[config.mk]
export PLATFORM = asap7
export DESIGN_NAME = enemy_wave_ctrl
export DESIGN_NICKNAME = d
export VERILOG_FILES = /design/src/rtl/enemy_pkg.sv /design/src/rtl/enemy_channel_fsm.sv /design/src/rtl/enemy_wave_ctrl.sv
export SDC_FILE = /design/constraint.sdc
export NUM_CORES = 1
export LEC_CHECK = 0
export BUFFER_PORTS_ARGS = -buffer_cell BUFx2_ASAP7_75t_R
export CORE_ASPECT_RATIO = 0.7
export CORE_MARGIN = 1.2
export CORE_UTILIZATION = 60
export CORNER = BC
export CTS_CLUSTER_SIZE = 40
export DETAILED_ROUTE_END_ITERATION = 12
export PLACE_DENSITY = 0.91
export SETUP_SLACK_MARGIN = 10.0
export SLEW_MARGIN = 20
export SYNTH_ARGS = -nofsm -noshare
export SYNTH_HDL_FRONTEND = slang
export SYNTH_SLANG_ARGS = --single-unit
[constraint.sdc]
# times in ps, capacitances in fF
create_clock -name clk -period 436 [get_ports clk]
set_input_delay 87.2 -clock clk [delete_from_list [all_inputs] [get_ports clk]]
set_output_delay 87.2 -clock clk [all_outputs]
set_load 2 [all_outputs]
[src/rtl/enemy_pkg.sv]
// Shared types and constants for the multi-enemy wave controller.
// The state encoding is visible on debug ports and fixed at 2 bits.
package enemy_pkg;

    typedef enum logic [1:0] {
        S_SPAWN_WAIT = 2'd0,
        S_UPDATE     = 2'd1,
        S_WAIT       = 2'd2,
        S_PICK       = 2'd3
    } enemy_state_t;

    // Fibonacci LFSR, taps 24,23,22,17 expressed as 0-based bit indices.
    localparam int LFSR_W     = 24;
    localparam int LFSR_TAP_A = 23;
    localparam int LFSR_TAP_B = 22;
    localparam int LFSR_TAP_C = 21;
    localparam int LFSR_TAP_D = 16;

    localparam int PICK_STRIDE = 3;
    localparam int PICK_SPAN   = 22;

    // The countdown needs headroom above the drawn range for INIT_DELAY+i.
    function automatic int delay_cnt_w(input int delay_w);
        return delay_w + 4;
    endfunction

    function automatic int health_bus_w(input int num_enemies, input int health_w);
        return num_enemies * health_w;
    endfunction

    function automatic int pick_offset(input int ch);
        return (PICK_STRIDE * ch) % PICK_SPAN;
    endfunction

endpackage

[src/rtl/enemy_channel_fsm.sv]
// One enemy channel: lifecycle FSM, respawn countdown and health counter.
// kill_evt is the combinational 1->0 event; kill_pulse is its registered form.
module enemy_channel_fsm
    import enemy_pkg::*;
#(
    parameter int HEALTH_W   = 3,
    parameter int MAX_HEALTH = 2,
    parameter int DELAY_W    = 2,
    parameter int INIT_DELAY = 1
) (
    input  logic                 clk,
    input  logic                 resetn,
    input  logic                 tick,
    input  logic                 update_pulse,
    input  logic                 bottom_reached,
    input  logic                 hit_bullet,
    input  logic                 hit_player,
    input  logic [DELAY_W-1:0]   pick_bits,
    output logic                 in_reset,
    output logic                 update_en,
    output logic                 active,
    output logic [HEALTH_W-1:0]  health,
    output logic                 kill_evt,
    output logic                 kill_pulse,
    output logic [DELAY_W+3:0]   delay,
    output logic [1:0]           state_dbg
);

    localparam int DCW = delay_cnt_w(DELAY_W);

    enemy_state_t state;
    enemy_state_t state_nx;
    logic         hit_ok;

    always_ff @(posedge clk or negedge resetn) begin
        if (!resetn) begin
            state <= S_SPAWN_WAIT;
        end else begin
            state <= state_nx;
        end
    end

    always_comb begin
        state_nx = state;
        case (state)
            S_SPAWN_WAIT: if (tick && (delay == '0)) state_nx = S_UPDATE;
            S_UPDATE: begin
                if (bottom_reached || hit_player || (health == '0)) state_nx = S_PICK;
                else                                                 state_nx = S_WAIT;
            end
            S_WAIT:       if (update_pulse) state_nx = S_UPDATE;
            S_PICK:       state_nx = S_SPAWN_WAIT;
            default:      state_nx = S_SPAWN_WAIT;
        endcase
    end

    always_comb begin
        in_reset  = (state == S_SPAWN_WAIT);
        update_en = (state == S_UPDATE);
        active    = (state == S_UPDATE) || (state == S_WAIT);
        hit_ok    = active && hit_bullet && (health != '0);
        kill_evt  = hit_ok && (health == HEALTH_W'(1));
        state_dbg = state;
    end

    // A zero delay still waits one tick, so delay d spans d+1 ticks.
    always_ff @(posedge clk or negedge resetn) begin
        if (!resetn) begin
            delay      <= DCW'(INIT_DELAY);
            health     <= HEALTH_W'(MAX_HEALTH);
            kill_pulse <= 1'b0;
        end else begin
            kill_pulse <= kill_evt;
            if ((state == S_SPAWN_WAIT) && tick) begin
                if (delay == '0) health <= HEALTH_W'(MAX_HEALTH);
                else             delay  <= delay - DCW'(1);
            end
            if (hit_ok) health <= health - HEALTH_W'(1);
            if (state == S_PICK) delay <= {{(DCW-DELAY_W){1'b0}}, pick_bits} + DCW'(1);
        end
    end

endmodule

[src/rtl/enemy_wave_ctrl.sv]
// Multi-enemy lifecycle controller: shared tick prescaler, shared LFSR and kill
// counter around NUM_ENEMIES channel FSMs. resetn release is assumed clk-synchronous.
module enemy_wave_ctrl
    import enemy_pkg::*;
#(
    parameter int          NUM_ENEMIES = 4,
    parameter int          HEALTH_W    = 3,
    parameter int          MAX_HEALTH  = 2,
    parameter int          DELAY_W     = 2,
    parameter int          TICK_CYCLES = 25000000,
    parameter int          INIT_DELAY  = 1,
    parameter logic [23:0] LFSR_SEED   = 24'hACE1,
    parameter int          KILL_W      = 8
) (
    input  logic                                            clk,
    input  logic                                            resetn,
    input  logic                                            update_pulse,
    input  logic [NUM_ENEMIES-1:0]                          bottom_reached,
    input  logic [NUM_ENEMIES-1:0]                          hit_bullet,
    input  logic [NUM_ENEMIES-1:0]                          hit_player,
    output logic [NUM_ENEMIES-1:0]                          in_reset,
    output logic [NUM_ENEMIES-1:0]                          update_en,
    output logic [NUM_ENEMIES-1:0]                          active,
    output logic [health_bus_w(NUM_ENEMIES, HEALTH_W)-1:0]  health,
    output logic [NUM_ENEMIES-1:0]                          kill_pulse,
    output logic [KILL_W-1:0]                               kill_count,
    output logic [delay_cnt_w(DELAY_W)-1:0]                 delay0,
    output logic [2*NUM_ENEMIES-1:0]                        dbg_state
);

    localparam int PRE_W  = $clog2(TICK_CYCLES);
    localparam int DCW    = delay_cnt_w(DELAY_W);
    localparam int KSUM_W = KILL_W + 4;
    localparam logic [KSUM_W-1:0] KILL_SAT = KSUM_W'({KILL_W{1'b1}});

    logic [PRE_W-1:0]       prescale;
    logic                   tick;
    logic [LFSR_W-1:0]      lfsr;
    logic                   lfsr_fb;
    logic [NUM_ENEMIES-1:0] kill_evt;
    logic [KSUM_W-1:0]      kill_sum;
    logic [KILL_W-1:0]      kill_nx;

    assign tick = (prescale == '0);

    always_ff @(posedge clk or negedge resetn) begin
        if (!resetn)   prescale <= PRE_W'(TICK_CYCLES - 1);
        else if (tick) prescale <= PRE_W'(TICK_CYCLES - 1);
        else           prescale <= prescale - PRE_W'(1);
    end

    // XNOR feedback: all-ones is the only lock-up state and is unreachable.
    assign lfsr_fb = ~(lfsr[LFSR_TAP_A] ^ lfsr[LFSR_TAP_B] ^ lfsr[LFSR_TAP_C] ^ lfsr[LFSR_TAP_D]);

    always_ff @(posedge clk or negedge resetn) begin
        if (!resetn) lfsr <= LFSR_SEED;
        else         lfsr <= {lfsr[LFSR_W-2:0], lfsr_fb};
    end

    always_comb begin
        kill_sum = KSUM_W'(kill_count);
        for (int i = 0; i < NUM_ENEMIES; i++) begin
            kill_sum = kill_sum + KSUM_W'(kill_evt[i]);
        end
        kill_nx = (kill_sum > KILL_SAT) ? '1 : KILL_W'(kill_sum);
    end

    always_ff @(posedge clk or negedge resetn) begin
        if (!resetn) kill_count <= '0;
        else         kill_count <= kill_nx;
    end

    for (genvar g = 0; g < NUM_ENEMIES; g++) begin : g_ch
        logic [DELAY_W-1:0] pick_bits;
        logic [DCW-1:0]     delay_ch;

        assign pick_bits = DELAY_W'({lfsr, lfsr} >> pick_offset(g));

        enemy_channel_fsm #(
            .HEALTH_W   (HEALTH_W),
            .MAX_HEALTH (MAX_HEALTH),
            .DELAY_W    (DELAY_W),
            .INIT_DELAY (INIT_DELAY + g)
        ) u_ch (
            .clk            (clk),
            .resetn         (resetn),
            .tick           (tick),
            .update_pulse   (update_pulse),
            .bottom_reached (bottom_reached[g]),
            .hit_bullet     (hit_bullet[g]),
            .hit_player     (hit_player[g]),
            .pick_bits      (pick_bits),
            .in_reset       (in_reset[g]),
            .update_en      (update_en[g]),
            .active         (active[g]),
            .health         (health[g*HEALTH_W +: HEALTH_W]),
            .kill_evt       (kill_evt[g]),
            .kill_pulse     (kill_pulse[g]),
            .delay          (delay_ch),
            .state_dbg      (dbg_state[2*g +: 2])
        );

        // Only channel 0's countdown is wired to the HEX display.
        if (g == 0) begin : g_show
            assign delay0 = delay_ch;
        end else begin : g_hide
            logic [DCW-1:0] unused_delay;
            assign unused_delay = delay_ch;
        end
    end

endmodule
==> Yosys cells after proc, flatten, opt, wreduce, memory -nomap -nowiden <==
Index checks and enable logic that the tools add are counted.
{ "totals": {"register_bits": 105, "in_bits": 15, "output_inout_bits": 50, "wordCells": 181} }
{ "classes": {"add_sub_neg": 17, "n_lt_le_gt_ge": 1, "n_eq_ne": 28, "n_mux": 39, "bitwise_logic": 4, "n_reduce_logical": 73} }
{ "op_table": {"columns": ["operator", "count"], "rows": [
  ["6-bit two-way mux", 12],
  ["3-bit two-way mux", 12],
  ["2-bit one-hot mux with 4 select lines", 4],
  ["25-bit zero test", 1],
  ["25-bit two-way mux", 1],
  ["25-bit by 1-bit subtractor with 25-bit output (second input constant)", 1],
  ["6-bit zero test", 4],
  ["2-bit != test (second input constant)", 12],
  ["2-bit AND reduction", 12],
  ["2-bit nonzero test", 12],
  ["6-bit by 1-bit subtractor with 6-bit output (second input constant)", 4],
  ["1-bit logical AND", 20],
  ["2-bit == test (second input constant)", 8],
  ["11-bit by 1-bit adder with 12-bit output", 1],
  ["2-bit by 1-bit adder with 3-bit output (second input constant)", 4],
  ["3-bit by 1-bit == test with 1-bit output (second input constant)", 4],
  ["12-bit by 8-bit greater-than comparator with 1-bit output (second input constant)", 1],
  ["3-bit zero test", 4],
  ["1-bit logical OR", 12],
  ["3-bit nonzero test", 4],
  ["3-bit by 1-bit subtractor with 3-bit output (second input constant)", 4],
  ["10-bit by 1-bit adder with 11-bit output", 1],
  ["9-bit by 1-bit adder with 10-bit output", 1],
  ["2-bit two-way mux", 5],
  ["7 further kinds", 18]
]} }

==> Logic depth before layout (Yosys ltp) <==
Gate-level depths: netlist of run 1.
{ "depth": {"ltp_word": 11, "depth_mapped": 12, "depth_no_buf": 11} }

==> Cells and area by module <==
From an unflattened synthesis of run 1, not the netlist that was laid out.
{ "hier_totals": {"cells_unflattened": 522, "hier_area_um2": 82.275} }
{ "modules_own_cells": {"columns": ["module", "n_inst", "cells_each", "area_each_um2", "seq_area_each_um2"], "rows": [
  ["enemy_channel_fsm", 4, 80, 11.431, 4.549],
  ["enemy_wave_ctrl", 1, 202, 36.552, 21.608]
]} }

==> Least setup slack after synthesis of run 1 <==
No wires, ideal clock.
{ "synth_path": {"kind": "flip-flop to flip-flop", "startpoint": "register g_ch[0].u_ch.state[0]", "endpoint": "register kill_count[2]", "t_arrival_ps": 335.9, "required_ps": 420.7, "path_slack_ps": 84.9, "stages_incl_launch_ff": 13, "n_path_buf": 1, "synth_period_minus_slack_ps": 351.1, "path_cell_list": "DFFASRHQNx1 > BUFx2 > XOR2x2 > AND2x2 > AND4x1 > FAx1 > FAx1 > INVx1 > FAx1 > INVx1 > OR5x1 > OR3x1 > NAND2x1"} }
{ "synth_via": {"elab_chain_cells": 11, "elab_cells_between_ends": 12, "classes_between": "add/sub (4); order compare (1); eq/ne (2); mux (1); reduce/logical (4)"} }
{ "synth_rtl": {"columns": ["element", "line_no", "rtl"], "rows": [
  ["from (decl)", "enemy_channel_fsm.sv:31", "enemy_state_t state;"],
  ["from (signal assigned)", "enemy_channel_fsm.sv:39", "state <= state_nx;"],
  ["2-bit by 1-bit == test with 1-bit output or 2-bit == test (tied branches)", "enemy_channel_fsm.sv:60", "active = (state == S_UPDATE) || (state == S_WAIT);"],
  ["1-bit logical OR (*)", "enemy_channel_fsm.sv:60", null],
  ["net g_ch[0].u_ch.active", "enemy_channel_fsm.sv:21", "output logic active,"],
  ["1-bit logical AND (*) (2 in series)", "enemy_channel_fsm.sv:61", "hit_ok = active && hit_bullet && (health != '0);"],
  ["1-bit logical AND (*)", "enemy_channel_fsm.sv:62", "kill_evt = hit_ok && (health == HEALTH_W'(1));"],
  ["net g_ch[0].u_ch.kill_evt", "enemy_channel_fsm.sv:23", "output logic kill_evt,"],
  ["8-bit by 1-bit adder with 9-bit output (*)", "enemy_wave_ctrl.sv:63", "kill_sum = kill_sum + KSUM_W'(kill_evt[i]);"],
  ["9-bit by 1-bit adder with 10-bit output (*)", "enemy_wave_ctrl.sv:63", null],
  ["10-bit by 1-bit adder with 11-bit output (*)", "enemy_wave_ctrl.sv:63", null],
  ["11-bit by 1-bit adder with 12-bit output (*)", "enemy_wave_ctrl.sv:63", null],
  ["12-bit by 8-bit greater-than comparator with 1-bit output", "enemy_wave_ctrl.sv:65", "kill_nx = (kill_sum > KILL_SAT) ? '1 : KILL_W'(kill_sum);"],
  ["8-bit two-way mux (*)", "enemy_wave_ctrl.sv:65", null],
  ["net kill_nx[2]", "enemy_wave_ctrl.sv:42", "logic [KILL_W-1:0] kill_nx;"],
  ["to (signal assigned)", "enemy_wave_ctrl.sv:70", "else kill_count <= kill_nx;"],
  ["to (decl)", "enemy_wave_ctrl.sv:26", "output logic [KILL_W-1:0] kill_count,"]
]} }
Mark *: on every way through the listed nets, which the timed path passes. The rest lies on a longest branch.
A chain may end at the register's enable or synchronous reset.

==> Worst setup path after layout of run 1 <==
{ "layout_path": {"startpoint": "register g_ch[0].u_ch.state[0]", "endpoint": "register kill_count[2]"} }
{ "layout_via": {"elab_chain_cells": 11, "elab_cells_between_ends": 12, "classes_between": "add/sub (4); order compare (1); eq/ne (2); mux (1); reduce/logical (4)"} }
{ "layout_rtl": {"columns": ["element", "line_no"], "rows": [
  ["2-bit by 1-bit == test with 1-bit output or 2-bit == test (tied branches)", "enemy_channel_fsm.sv:60"],
  ["1-bit logical OR (*)", "enemy_channel_fsm.sv:60"],
  ["1-bit logical AND (*) (2 in series)", "enemy_channel_fsm.sv:61"],
  ["1-bit logical AND (*)", "enemy_channel_fsm.sv:62"],
  ["net g_ch[0].u_ch.kill_evt", "enemy_channel_fsm.sv:23"],
  ["8-bit by 1-bit adder with 9-bit output (*)", "enemy_wave_ctrl.sv:63"],
  ["9-bit by 1-bit adder with 10-bit output (*)", "enemy_wave_ctrl.sv:63"],
  ["10-bit by 1-bit adder with 11-bit output (*)", "enemy_wave_ctrl.sv:63"],
  ["11-bit by 1-bit adder with 12-bit output (*)", "enemy_wave_ctrl.sv:63"],
  ["12-bit by 8-bit greater-than comparator with 1-bit output", "enemy_wave_ctrl.sv:65"],
  ["8-bit two-way mux (*)", "enemy_wave_ctrl.sv:65"],
  ["net kill_nx[2]", "enemy_wave_ctrl.sv:42"]
]} }
Marks and branches as above.

==> results of run 1 <==
[layout make-up]
type | count | area share
clock inverters | 7 | 0.0191
inverters | 89 | 0.0400
tie cells | 105 | 0.0470
clock buffers | 9 | 0.00939
repair buffers | 66 | 0.0501
well taps | 72 | 0.0215
flip-flops and latches | 105 | 0.407
multi-input cells | 352 | 0.406
[cell families (layout without fill, tap and decap cells)]
kind of cell               count (synthesis)  after routing  synth area share
and+or+nand+nor                          224            224             0.261
buffers and inverters                    132            171            0.0850
DFF                                      105            105             0.458
AOI/OAI and AO/OA                         93             93             0.130
xor gates and xnor gates                  32             32            0.0592
adders and majority gates                  3              3           0.00704
other                                      1            105          0.000503
[state kept, by name, indices dropped and copies added, names as in the netlist]
register / flops
g_ch.u_ch.delay: 24
kill_count: 8
g_ch.u_ch.kill_pulse: 4
g_ch.u_ch.health: 12
lfsr: 24
g_ch.u_ch.state_dbg: 8
prescale: 25
[per-layer routing]
layer,track usage,routed length [um]
M7,0,0
M2,0.238,558
M5,0.0185,50
M4,0.0287,236
M3,0.189,783
M6,0,0
[power by group through the flow]
| stage | registers [mW] | logic (mW) | clock network [mW] |
|---|---|---|---|
| 2_1_floorplan | 0.398 | 0.553 | 0 |
| 3_3_place_gp | 0.445 | 0.584 | 0 |
| 3_5_place_dp | 0.449 | 0.595 | 0 |
| 4_1_cts | 0.440 | 0.597 | 0.216 |
| 5_1_grt | 0.448 | 0.623 | 0.226 |
| 6_report | 0.442 | 0.598 | 0.215 |
[cell usage after synthesis, drive strengths merged, types with 7 or more instances]
library cell	instances
NAND2	33
OR4	8
DFFASRHQN	105
AND3	34
AND2	38
AND5	16
OR2	10
OR3	15
XNOR2	26
OAI21	9
INV	89
AND4	35
OA211	11
OR5	7
AOI211	10
NAND3	9
BUF	43
OA21	10
AO21	28
NOR2	13
[stage by stage]
stage | hold slack, ps | util | instances | area (um2)
final | 28.7 | 0.703 | 805 | 97.8
after CTS | 28.2 | 0.703 | 805 | 97.8
after detailed placement | 31.1 | 0.683 | 789 | 95.0
after floorplan | 30.8 | - | 694 | 91.5
after global routing | 29.1 | 0.703 | 805 | 97.8
after global placement | 31.1 | 0.683 | 789 | 95.0
[final timing paths]
check	endpoint	slack [ps]
hold reg to reg	lfsr[6]	29
max in group asynchronous	g_ch[2].u_ch.health[1]	305
setup reg to reg	kill_count[2]	52
setup / recovery	kill_count[2]	52
hold / removal	lfsr[6]	29
min in group asynchronous	prescale[8]	49
==> qor.csv, run 1 <==
stage,metric,value,unit
setup_path,path_class,flop to flop,
final_layout,antenna_cells,0,
logic_synthesis,synth_top_area_frac,0.458,
global_route,track_usage,0.0966,
clock_network,clock-sinks,105,
power,power.density,12800,nW/um2
logic_synthesis,synth_area_leaders,"DFFASRHQNx1 (46%), XNOR2x2 (4.6%), INVx1 (4.4%)",
setup_path,arrival,423,ps
floorplanning,io_pins,65,
logic_synthesis,synth_seq_area_share,0.458,
setup_path,crit_path_top_delay_cell,DFFASRHQNx1,
sta,fin_ws,52.1,ps
sta,setup_violations,0,
sta,post-route-period-util,0.881,
global_route,grt_pass1_wl,2670,um
logic_synthesis,yosysTopAreaCell,DFFASRHQNx1,
logic_synthesis,netlist_instances,590,
power,peakVddDrop,4.06,mV
final_layout,nets,746,
clock_network,cts.reportedPaths.clkPinSlew,25,ps
sta,min_period,384,ps
setup_path,critPathLaunchType,flop,
placed_design,place.gp.congestion,0.568,
clock_network,clock_latency,52,ps
placed_design,port_buffers,64,
sta,hold_viol,0,
power,intPower,0.700,mW
setup_path,r2r_cells,11,
power,clockPowerShare,0.172,
floorplanning,die-area,209,um2
setup_path,crit_top_cell,FAx1,
setup_path,rr_startpoint,g_ch[0].u_ch.state_dbg[0],
power,total_power,1.26,mW
logic_synthesis,synthDistinctLibCells,44,
drt,via_per_inst,7.48,
setup_path,crit_cells,11,
logic_synthesis,synthArstFlopShare,1.00,
sta,fin_setup_tns,0,ps
floorplanning,die_x,16.8,um
sta,fin_skew,5.44,ps
global_route,grt_overflow,0,
placed_design,dp_slack,52.8,ps
sta,relSlewSlack,0.345,
worst_hold_path,whs_path_depth,1,
power,combPwrFrac,0.476,
floorplanning,initial_utilization,0.625,
setup_path,critPathMaxStageDelay,64,ps
setup_path,cp-startpoint,g_ch[0].u_ch.state_dbg[0],
drt,first_pass_iters,4,
setup_path,crit_family,simple AND/OR/NAND/NOR gates,
power,seq_power_share,0.352,
clock_network,ctsLongestPathBuffers,2,
final_layout,multi_input_area,39.7,um2
clock_network,cts_hold_buf,0,
setup_path,critPathBufInv,2,
drt,ant_nets,0,
setup_path,crit_required,475,ps
final_layout,nFillCells,620,
clock_network,cts_setup_buffers,0,
sta,max_freq,2600,MHz
logic_synthesis,syn-cell-area,87.0,um2
clock_network,cts_tree,done,
clock_network,cts_resized,0,
worst_hold_path,min_path_type,flop to flop,
setup_path,path_cells,"XOR2x2, AND2x2, AND4x1, FAx1, FAx1, INVx1, FAx1, INVx1, OR5x1, OR3x1, NAND2x1",
final_layout,final_layout_size_suffix_gt1_frac,0.281,
clock_network,cts_root_buf,BUFx4,
floorplanning,core-area,139,um2
final_layout,area_growth,12.5,%
floorplanning,die_height,12.5,um
power,leakage,47.3,nW
worst_hold_path,hold_start,lfsr[5],
run_status,outcome,"complete, no violations",
power,switchingPower,0.555,mW
power,netSwitchingFraction,0.442,
logic_synthesis,ys_ff_latch,105,
placed_design,hpwl,1210,um
drt,detail_route.wl_per_cell,2.02,um
clock_network,cts_buffers,9,
logic_synthesis,avgSynthCellArea,0.147,um2
logic_synthesis,yosysWarningCount,1,
sta,maxSlewViolCount,0,
final_layout,mostFrequentLayoutCells,"DFFASRHQNx1 (105), TIEHIx1 (105), INVx1 (88)",
sta,tightest_slew,210,ps
global_route,grt_max_degree,79,
final_layout,seqCellArea,39.8,um2
run,maxCapViolations,0,
drt,drtIter0Drc,265,
global_route,first_global_vias,5469,
setup_path,cp_max_fo,8,
logic_synthesis,synthFlopType,DFFASRHQNx1,
drt,vias,6020,
sta,rsz0062_at_grt,false,
floorplanning,fp-row-count,36,
drt,route.detailed.drc,0,
setup_path,end_kind,flop,
clock_network,ctsHtreeMaxLevel,3,
drt,wl,1630,um
(Power assumes the default switching activity.)
==> run 2: changes to the inputs <==
CAP_MARGIN = 10   (was default)
CORE_UTILIZATION = 45   (was 60)
PLACE_DENSITY = 0.74   (was 0.91)
==> run 2 against run 1 <==
Final cell count is 1.6% higher. Global-route usage is 2.0 points lower. Worst hold slack got worse by 1.2 ps. Clock skew down 1.4 ps. Register-to-register slack about the same. Die area grew 27%. Critical path type unchanged. Largest power group unchanged.
==> qor.csv, run 2 (synthesized netlist as in run 1, its figures left out) <==
stage,metric,value,unit,change
drt,first_pass_iters,4,,unchanged
clock_network,ctsHtreeMaxLevel,3,,unchanged
placed_design,place.gp.congestion,0.596,,+5.0%
final_layout,largest_reg_flops,25,,unchanged
sta,maxSlewViolCount,0,,unchanged
floorplanning,die_x,19.0,um,+13%
final_layout,instances_no_fill,818,,+1.6%
setup_path,crit_path_top_delay_cell,DFFASRHQNx1,,
floorplanning,initial_utilization,0.464,,-0.161
setup_path,critPathBufInv,2,,unchanged
clock_network,cts_tree,done,,
power,leakage,47.4,nW,+0.21%
sta,max_freq,2600,MHz,about the same
drt,via_per_inst,7.35,,-1.7%
global_route,grt_max_degree,57,,-28%
power,switchingPower,0.547,mW,-1.5%
global_route,track_usage,0.0765,,-0.0201
power,intPower,0.710,mW,+1.4%
clock_network,cts_root_buf,BUFx4,,
clock_network,cts_resized,0,,unchanged
final_layout,seqCellArea,39.8,um2,unchanged
floorplanning,die-area,267,um2,+27%
setup_path,crit_required,476,ps,+2 ps
sta,tightest_slew,110,ps,-100 ps
floorplanning,fp-row-count,42,,+17%
sta,setup_violations,0,,unchanged
setup_path,critPathMaxStageDelay,65,ps,about the same
power,netSwitchingFraction,0.435,,-0.00706
power,clockPowerShare,0.172,,about the same
worst_hold_path,min_path_type,flop to flop,,
setup_path,critPathLaunchType,flop,,
setup_path,r2r_cells,11,,unchanged
setup_path,rr_endpoint,kill_count[2],,
floorplanning,io_pins,65,,unchanged
global_route,first_global_vias,5278,,-3.5%
drt,ant_nets,0,,unchanged
clock_network,ctsLongestPathBuffers,2,,unchanged
sta,fin_skew,4.04,ps,-1.40 ps
clock_network,cts.reportedPaths.clkPinSlew,25,ps,about the same
drt,vias,6012,,-0.13%
clock_network,cts_setup_buffers,0,,unchanged
final_layout,area_growth,12.8,%,
setup_path,path_class,flop to flop,,
setup_path,rr_startpoint,g_ch[0].u_ch.state_dbg[0],,
setup_path,crit_cells,11,,unchanged
floorplanning,die_height,14.0,um,+12%
drt,route.detailed.drc,0,,unchanged
placed_design,port_buffers,64,,unchanged
worst_hold_path,holdPathEnd,lfsr[18],,
placed_design,hpwl,1250,um,+3.4%
drt,wl,1680,um,+2.9%
setup_path,path_cells,"XOR2x2, AND2x2, AND4x1, FAx1, FAx1, INVx1, FAx1, INVx1, OR5x1, OR3x1, NAND2x1",,
clock_network,cts_buffers,9,,unchanged
setup_path,end_kind,flop,,
final_layout,regMostFlops,prescale,,
sta,relSlewSlack,0.658,,+0.312
clock_network,cts_hold_buf,0,,unchanged
final_layout,fin_util,0.523,,-0.180
final_layout,nets,747,,+0.13%
setup_path,cp_max_fo,8,,unchanged
worst_hold_path,hold_start,lfsr[17],,
run,maxCapViolations,0,,unchanged
run_status,outcome,"complete, no violations",,
sta,min_period,384,ps,+0.0375 ps
setup_path,regToRegSetupSlack,52,ps,about the same
setup_path,crit_family,simple AND/OR/NAND/NOR gates,,
placed_design,dpl.cell_count,802,,+1.6%
sta,fin_setup_tns,0,ps,unchanged
sta,hold_viol,0,,unchanged
power,seq_power_share,0.352,,about the same
final_layout,antenna_cells,0,,unchanged
global_route,grt_pass1_wl,2690,um,+0.67%
final_layout,multi_input_area,39.7,um2,unchanged
sta,rsz0062_at_grt,false,,
power,peakVddDrop,9.79,mV,+140%
final_layout,mostFrequentLayoutCells,"DFFASRHQNx1 (105), TIEHIx1 (105), INVx1 (88)",,
setup_path,crit_top_cell,FAx1,,
global_route,grt_overflow,0,,unchanged
final_layout,nFillCells,869,,+40%
drt,detail_route.wl_per_cell,2.05,um,+1.3%
power,power.density,12800,nW/um2,-0.19%
drt,drtIter0Drc,203,,-23%
final_layout,reg_top3,"prescale (25), g_ch.u_ch.delay (24), lfsr (24)",,
clock_network,clock-sinks,105,,unchanged
clock_network,clock_latency,52,ps,about the same
worst_hold_path,whs_path_depth,1,,unchanged
sta,post-route-period-util,0.881,,about the same
setup_path,arrival,424,ps,+2 ps
floorplanning,core-area,187,um2,+35%
power,combPwrFrac,0.476,,about the same
final_layout,final_layout_size_suffix_gt1_frac,0.282,,+0.000980
-- run 2: cell types whose count changed in the layout (fill, tap and decap cells not counted), sizes merged --
cell	change
BUF	+2
CKINVDC	-1
-- run 2: area by class of cell --
cell class                 count  share of cell area
clock inverter                 6              0.0152
inverter                      89              0.0398
clock buffer                  10              0.0117
multi-input combinational    352               0.405
tie                          105              0.0468
sequential                   105               0.406
tap                           84              0.0250
timing repair buffer          67              0.0508
-- run 2: per-stage QoR --
step                      worst slack [ps]  hold WS, ps  power [mW]  area, um2
after floorplan                       84.9         30.8       0.951       91.5
after global placement                61.2         31.0        1.03       95.5
after detailed placement              49.8         31.1        1.05       95.5
after CTS                             51.1         28.6        1.26       98.1
after global routing                  40.8         28.9        1.30       98.1
final                                 52.0         27.6        1.26       98.1
-- run 2: power groups by stage --
stage	clock network, mW	logic [mW]	registers [mW]
after floorplan	0	0.553	0.398
after global placement	0	0.588	0.446
after detailed placement	0	0.597	0.450
after CTS	0.217	0.599	0.441
after global routing	0.228	0.624	0.447
final	0.216	0.598	0.442
-- run 2: how the worst max path moves through the flow --
stage / start / to / slack (ps)
final: g_ch[0].u_ch.state_dbg[0] / kill_count[2] / 52
after CTS: g_ch[0].u_ch.state_dbg[0] / kill_count[0] / 51
after floorplan: g_ch[0].u_ch.state_dbg[0] / kill_count[2] / 85
after detailed placement: hit_bullet[0] / kill_count[2] / 50
after global routing: g_ch[0].u_ch.state_dbg[0] / kill_count[2] / 41
after global placement: hit_bullet[0] / kill_count[2] / 61
-- run 2: routing by layer --
metal / wire (um) / up-vias / GRT usage
M1: - / 2169 / -
M2: 629 / 3323 / 0.190
M3: 799 / 473 / 0.146
M4: 212 / 47 / 0.0241
M5: 37 / 0 / 0.0139
M6: 0 / 0 / 0
M7: 0 / - / 0
==> run 3: changes to the inputs <==
PLACE_DENSITY = 0.63   (was 0.74)
==> run 3 against run 2 <==
Critical path depth unchanged. Register-to-register slack better by 3 ps. Via count down 0.88%. Sequential cell count did not move. First-iteration DRC count rose by 17%. Critical path type unchanged. Largest power group unchanged. Wire length rose by 0.30%. Power increased by 0.51%. Non-clock buffer count unchanged. Final cell count unchanged.
==> qor.csv, run 3 (synthesized netlist as in run 1, its figures left out) <==
stage,metric,value,unit,change
placed_design,dpl.cell_count,802,,unchanged
global_route,track_usage,0.0775,,+0.00103
power,peakVddDrop,8.50,mV,-13%
final_layout,nets,747,,unchanged
clock_network,cts_hold_buf,0,,unchanged
clock_network,cts.reportedPaths.clkPinSlew,22,ps,-2 ps
drt,detail_route.wl_per_cell,2.06,um,+0.30%
final_layout,instances_no_fill,818,,unchanged
floorplanning,initial_utilization,0.464,,unchanged
setup_path,end_kind,flop,,
clock_network,cts_tree,done,,
setup_path,arrival,419,ps,-5 ps
run,maxCapViolations,0,,unchanged
power,power.density,13000,nW/um2,+1.2%
drt,wl,1680,um,+0.30%
sta,maxSlewViolCount,0,,unchanged
drt,ant_nets,0,,unchanged
floorplanning,io_pins,65,,unchanged
sta,fin_setup_tns,0,ps,unchanged
global_route,first_global_vias,5187,,-1.7%
sta,hold_viol,0,,unchanged
placed_design,place.gp.congestion,0.568,,-4.7%
sta,fin_skew,4.29,ps,+0.248 ps
sta,post-route-period-util,0.873,,-0.00751
sta,min_period,381,ps,-3.28 ps
placed_design,hpwl,1240,um,-0.79%
drt,route.detailed.drc,0,,unchanged
clock_network,ctsLongestPathBuffers,2,,unchanged
floorplanning,die_height,14.0,um,unchanged
run_status,outcome,"complete, no violations",,
floorplanning,core-area,187,um2,unchanged
setup_path,crit_required,474,ps,-2 ps
global_route,grt_pass1_wl,2700,um,+0.33%
final_layout,reg_top3,"prescale (25), g_ch.u_ch.delay (24), lfsr (24)",,
final_layout,antenna_cells,0,,unchanged
final_layout,multi_input_area,39.7,um2,unchanged
setup_path,path_class,flop to flop,,
floorplanning,fp-row-count,42,,unchanged
drt,via_per_inst,7.28,,-0.88%
sta,max_freq,2630,MHz,+0.86%
clock_network,clock-sinks,105,,unchanged
clock_network,cts_setup_buffers,0,,unchanged
power,leakage,47.6,nW,+0.35%
sta,relSlewSlack,0.607,,-0.0503
sta,tightest_slew,126,ps,+16.1 ps
clock_network,cts_root_buf,BUFx4,,
drt,first_pass_iters,3,,-1
final_layout,nFillCells,937,,+7.8%
final_layout,mostFrequentLayoutCells,"DFFASRHQNx1 (105), TIEHIx1 (105), INVx1 (88)",,
final_layout,seqCellArea,39.8,um2,unchanged
worst_hold_path,min_path_type,flop to flop,,
final_layout,largest_reg_flops,25,,unchanged
global_route,grt_overflow,0,,unchanged
global_route,grt_max_degree,58,,+1.8%
floorplanning,die_x,19.0,um,unchanged
drt,vias,5959,,-0.88%
placed_design,port_buffers,64,,unchanged
final_layout,final_layout_size_suffix_gt1_frac,0.282,,unchanged
clock_network,ctsHtreeMaxLevel,3,,unchanged
clock_network,cts_buffers,9,,unchanged
setup_path,cp_max_fo,8,,unchanged
clock_network,cts_resized,0,,unchanged
setup_path,critPathLaunchType,flop,,
final_layout,area_growth,12.0,%,
clock_network,clock_latency,51,ps,about the same
final_layout,regMostFlops,prescale,,
sta,rsz0062_at_grt,false,,
floorplanning,die-area,267,um2,unchanged
drt,drtIter0Drc,238,,+17%
sta,setup_violations,0,,unchanged
[run 3: metal layers]
metal	track usage	wire length (um)
M4	0.0270	182
M5	0.0133	34
M6	0	0
M2	0.204	708
M3	0.137	758
M7	0	0
[run 3: final cells by class]
cell class | instances | share of cell area
flip-flops and latches | 105 | 0.409
multi-input cells | 352 | 0.408
clock buffers | 13 | 0.0178
tie cells | 105 | 0.0471
repair buffers | 67 | 0.0512
inverters | 89 | 0.0401
well taps | 84 | 0.0251
clock inverters | 3 | 0.00239
[run 3: worst paths after layout]
kind	end	cells after the start	slack [ps]	start
setup / recovery	kill_count[2]	11	55	g_ch[0].u_ch.state_dbg[0]
hold / removal	lfsr[16]	1	29	lfsr[15]
setup reg to reg	kill_count[2]	11	55	g_ch[0].u_ch.state_dbg[0]
hold reg to reg	lfsr[16]	1	29	lfsr[15]
max in group asynchronous	prescale[19]	2	278	resetn
min in group asynchronous	g_ch[0].u_ch.health[2]	1	44	resetn
[run 3: critical path, stage by stage, from the launching register on]
cell and delay, ps:
DFFASRHQNx1 64, XOR2x2 38, AND2x2 21, AND4x1 31, FAx1 45, FAx1 23
INVx1 13, FAx1 26, INVx1 14, OR5x1 42, OR3x1 37, NAND2x1 15
[run 3: stage by stage]
| step | utilization | hold WS [ps] | instance area (um2) | total power, mW | setup slack, ps |
|---|---|---|---|---|---|
| after floorplan | - | 30.8 | 91.5 | 0.951 | 84.9 |
| after detailed placement | 0.509 | 31.2 | 95.5 | 1.05 | 55.2 |
| after global placement | 0.509 | 31.1 | 95.5 | 1.04 | 58.3 |
| after global routing | 0.520 | 30.1 | 97.4 | 1.31 | 45.1 |
| final | 0.520 | 29.3 | 97.4 | 1.26 | 55.3 |
| after CTS | 0.520 | 29.9 | 97.4 | 1.27 | 55.5 |
[run 3: where the power goes]
part           internal [mW]  total, mW  leakage (nW)  switching [mW]
sequential             0.346      0.442          11.8          0.0967
combinational          0.286      0.596          34.2           0.310
clock                  0.105      0.225          1.61           0.120
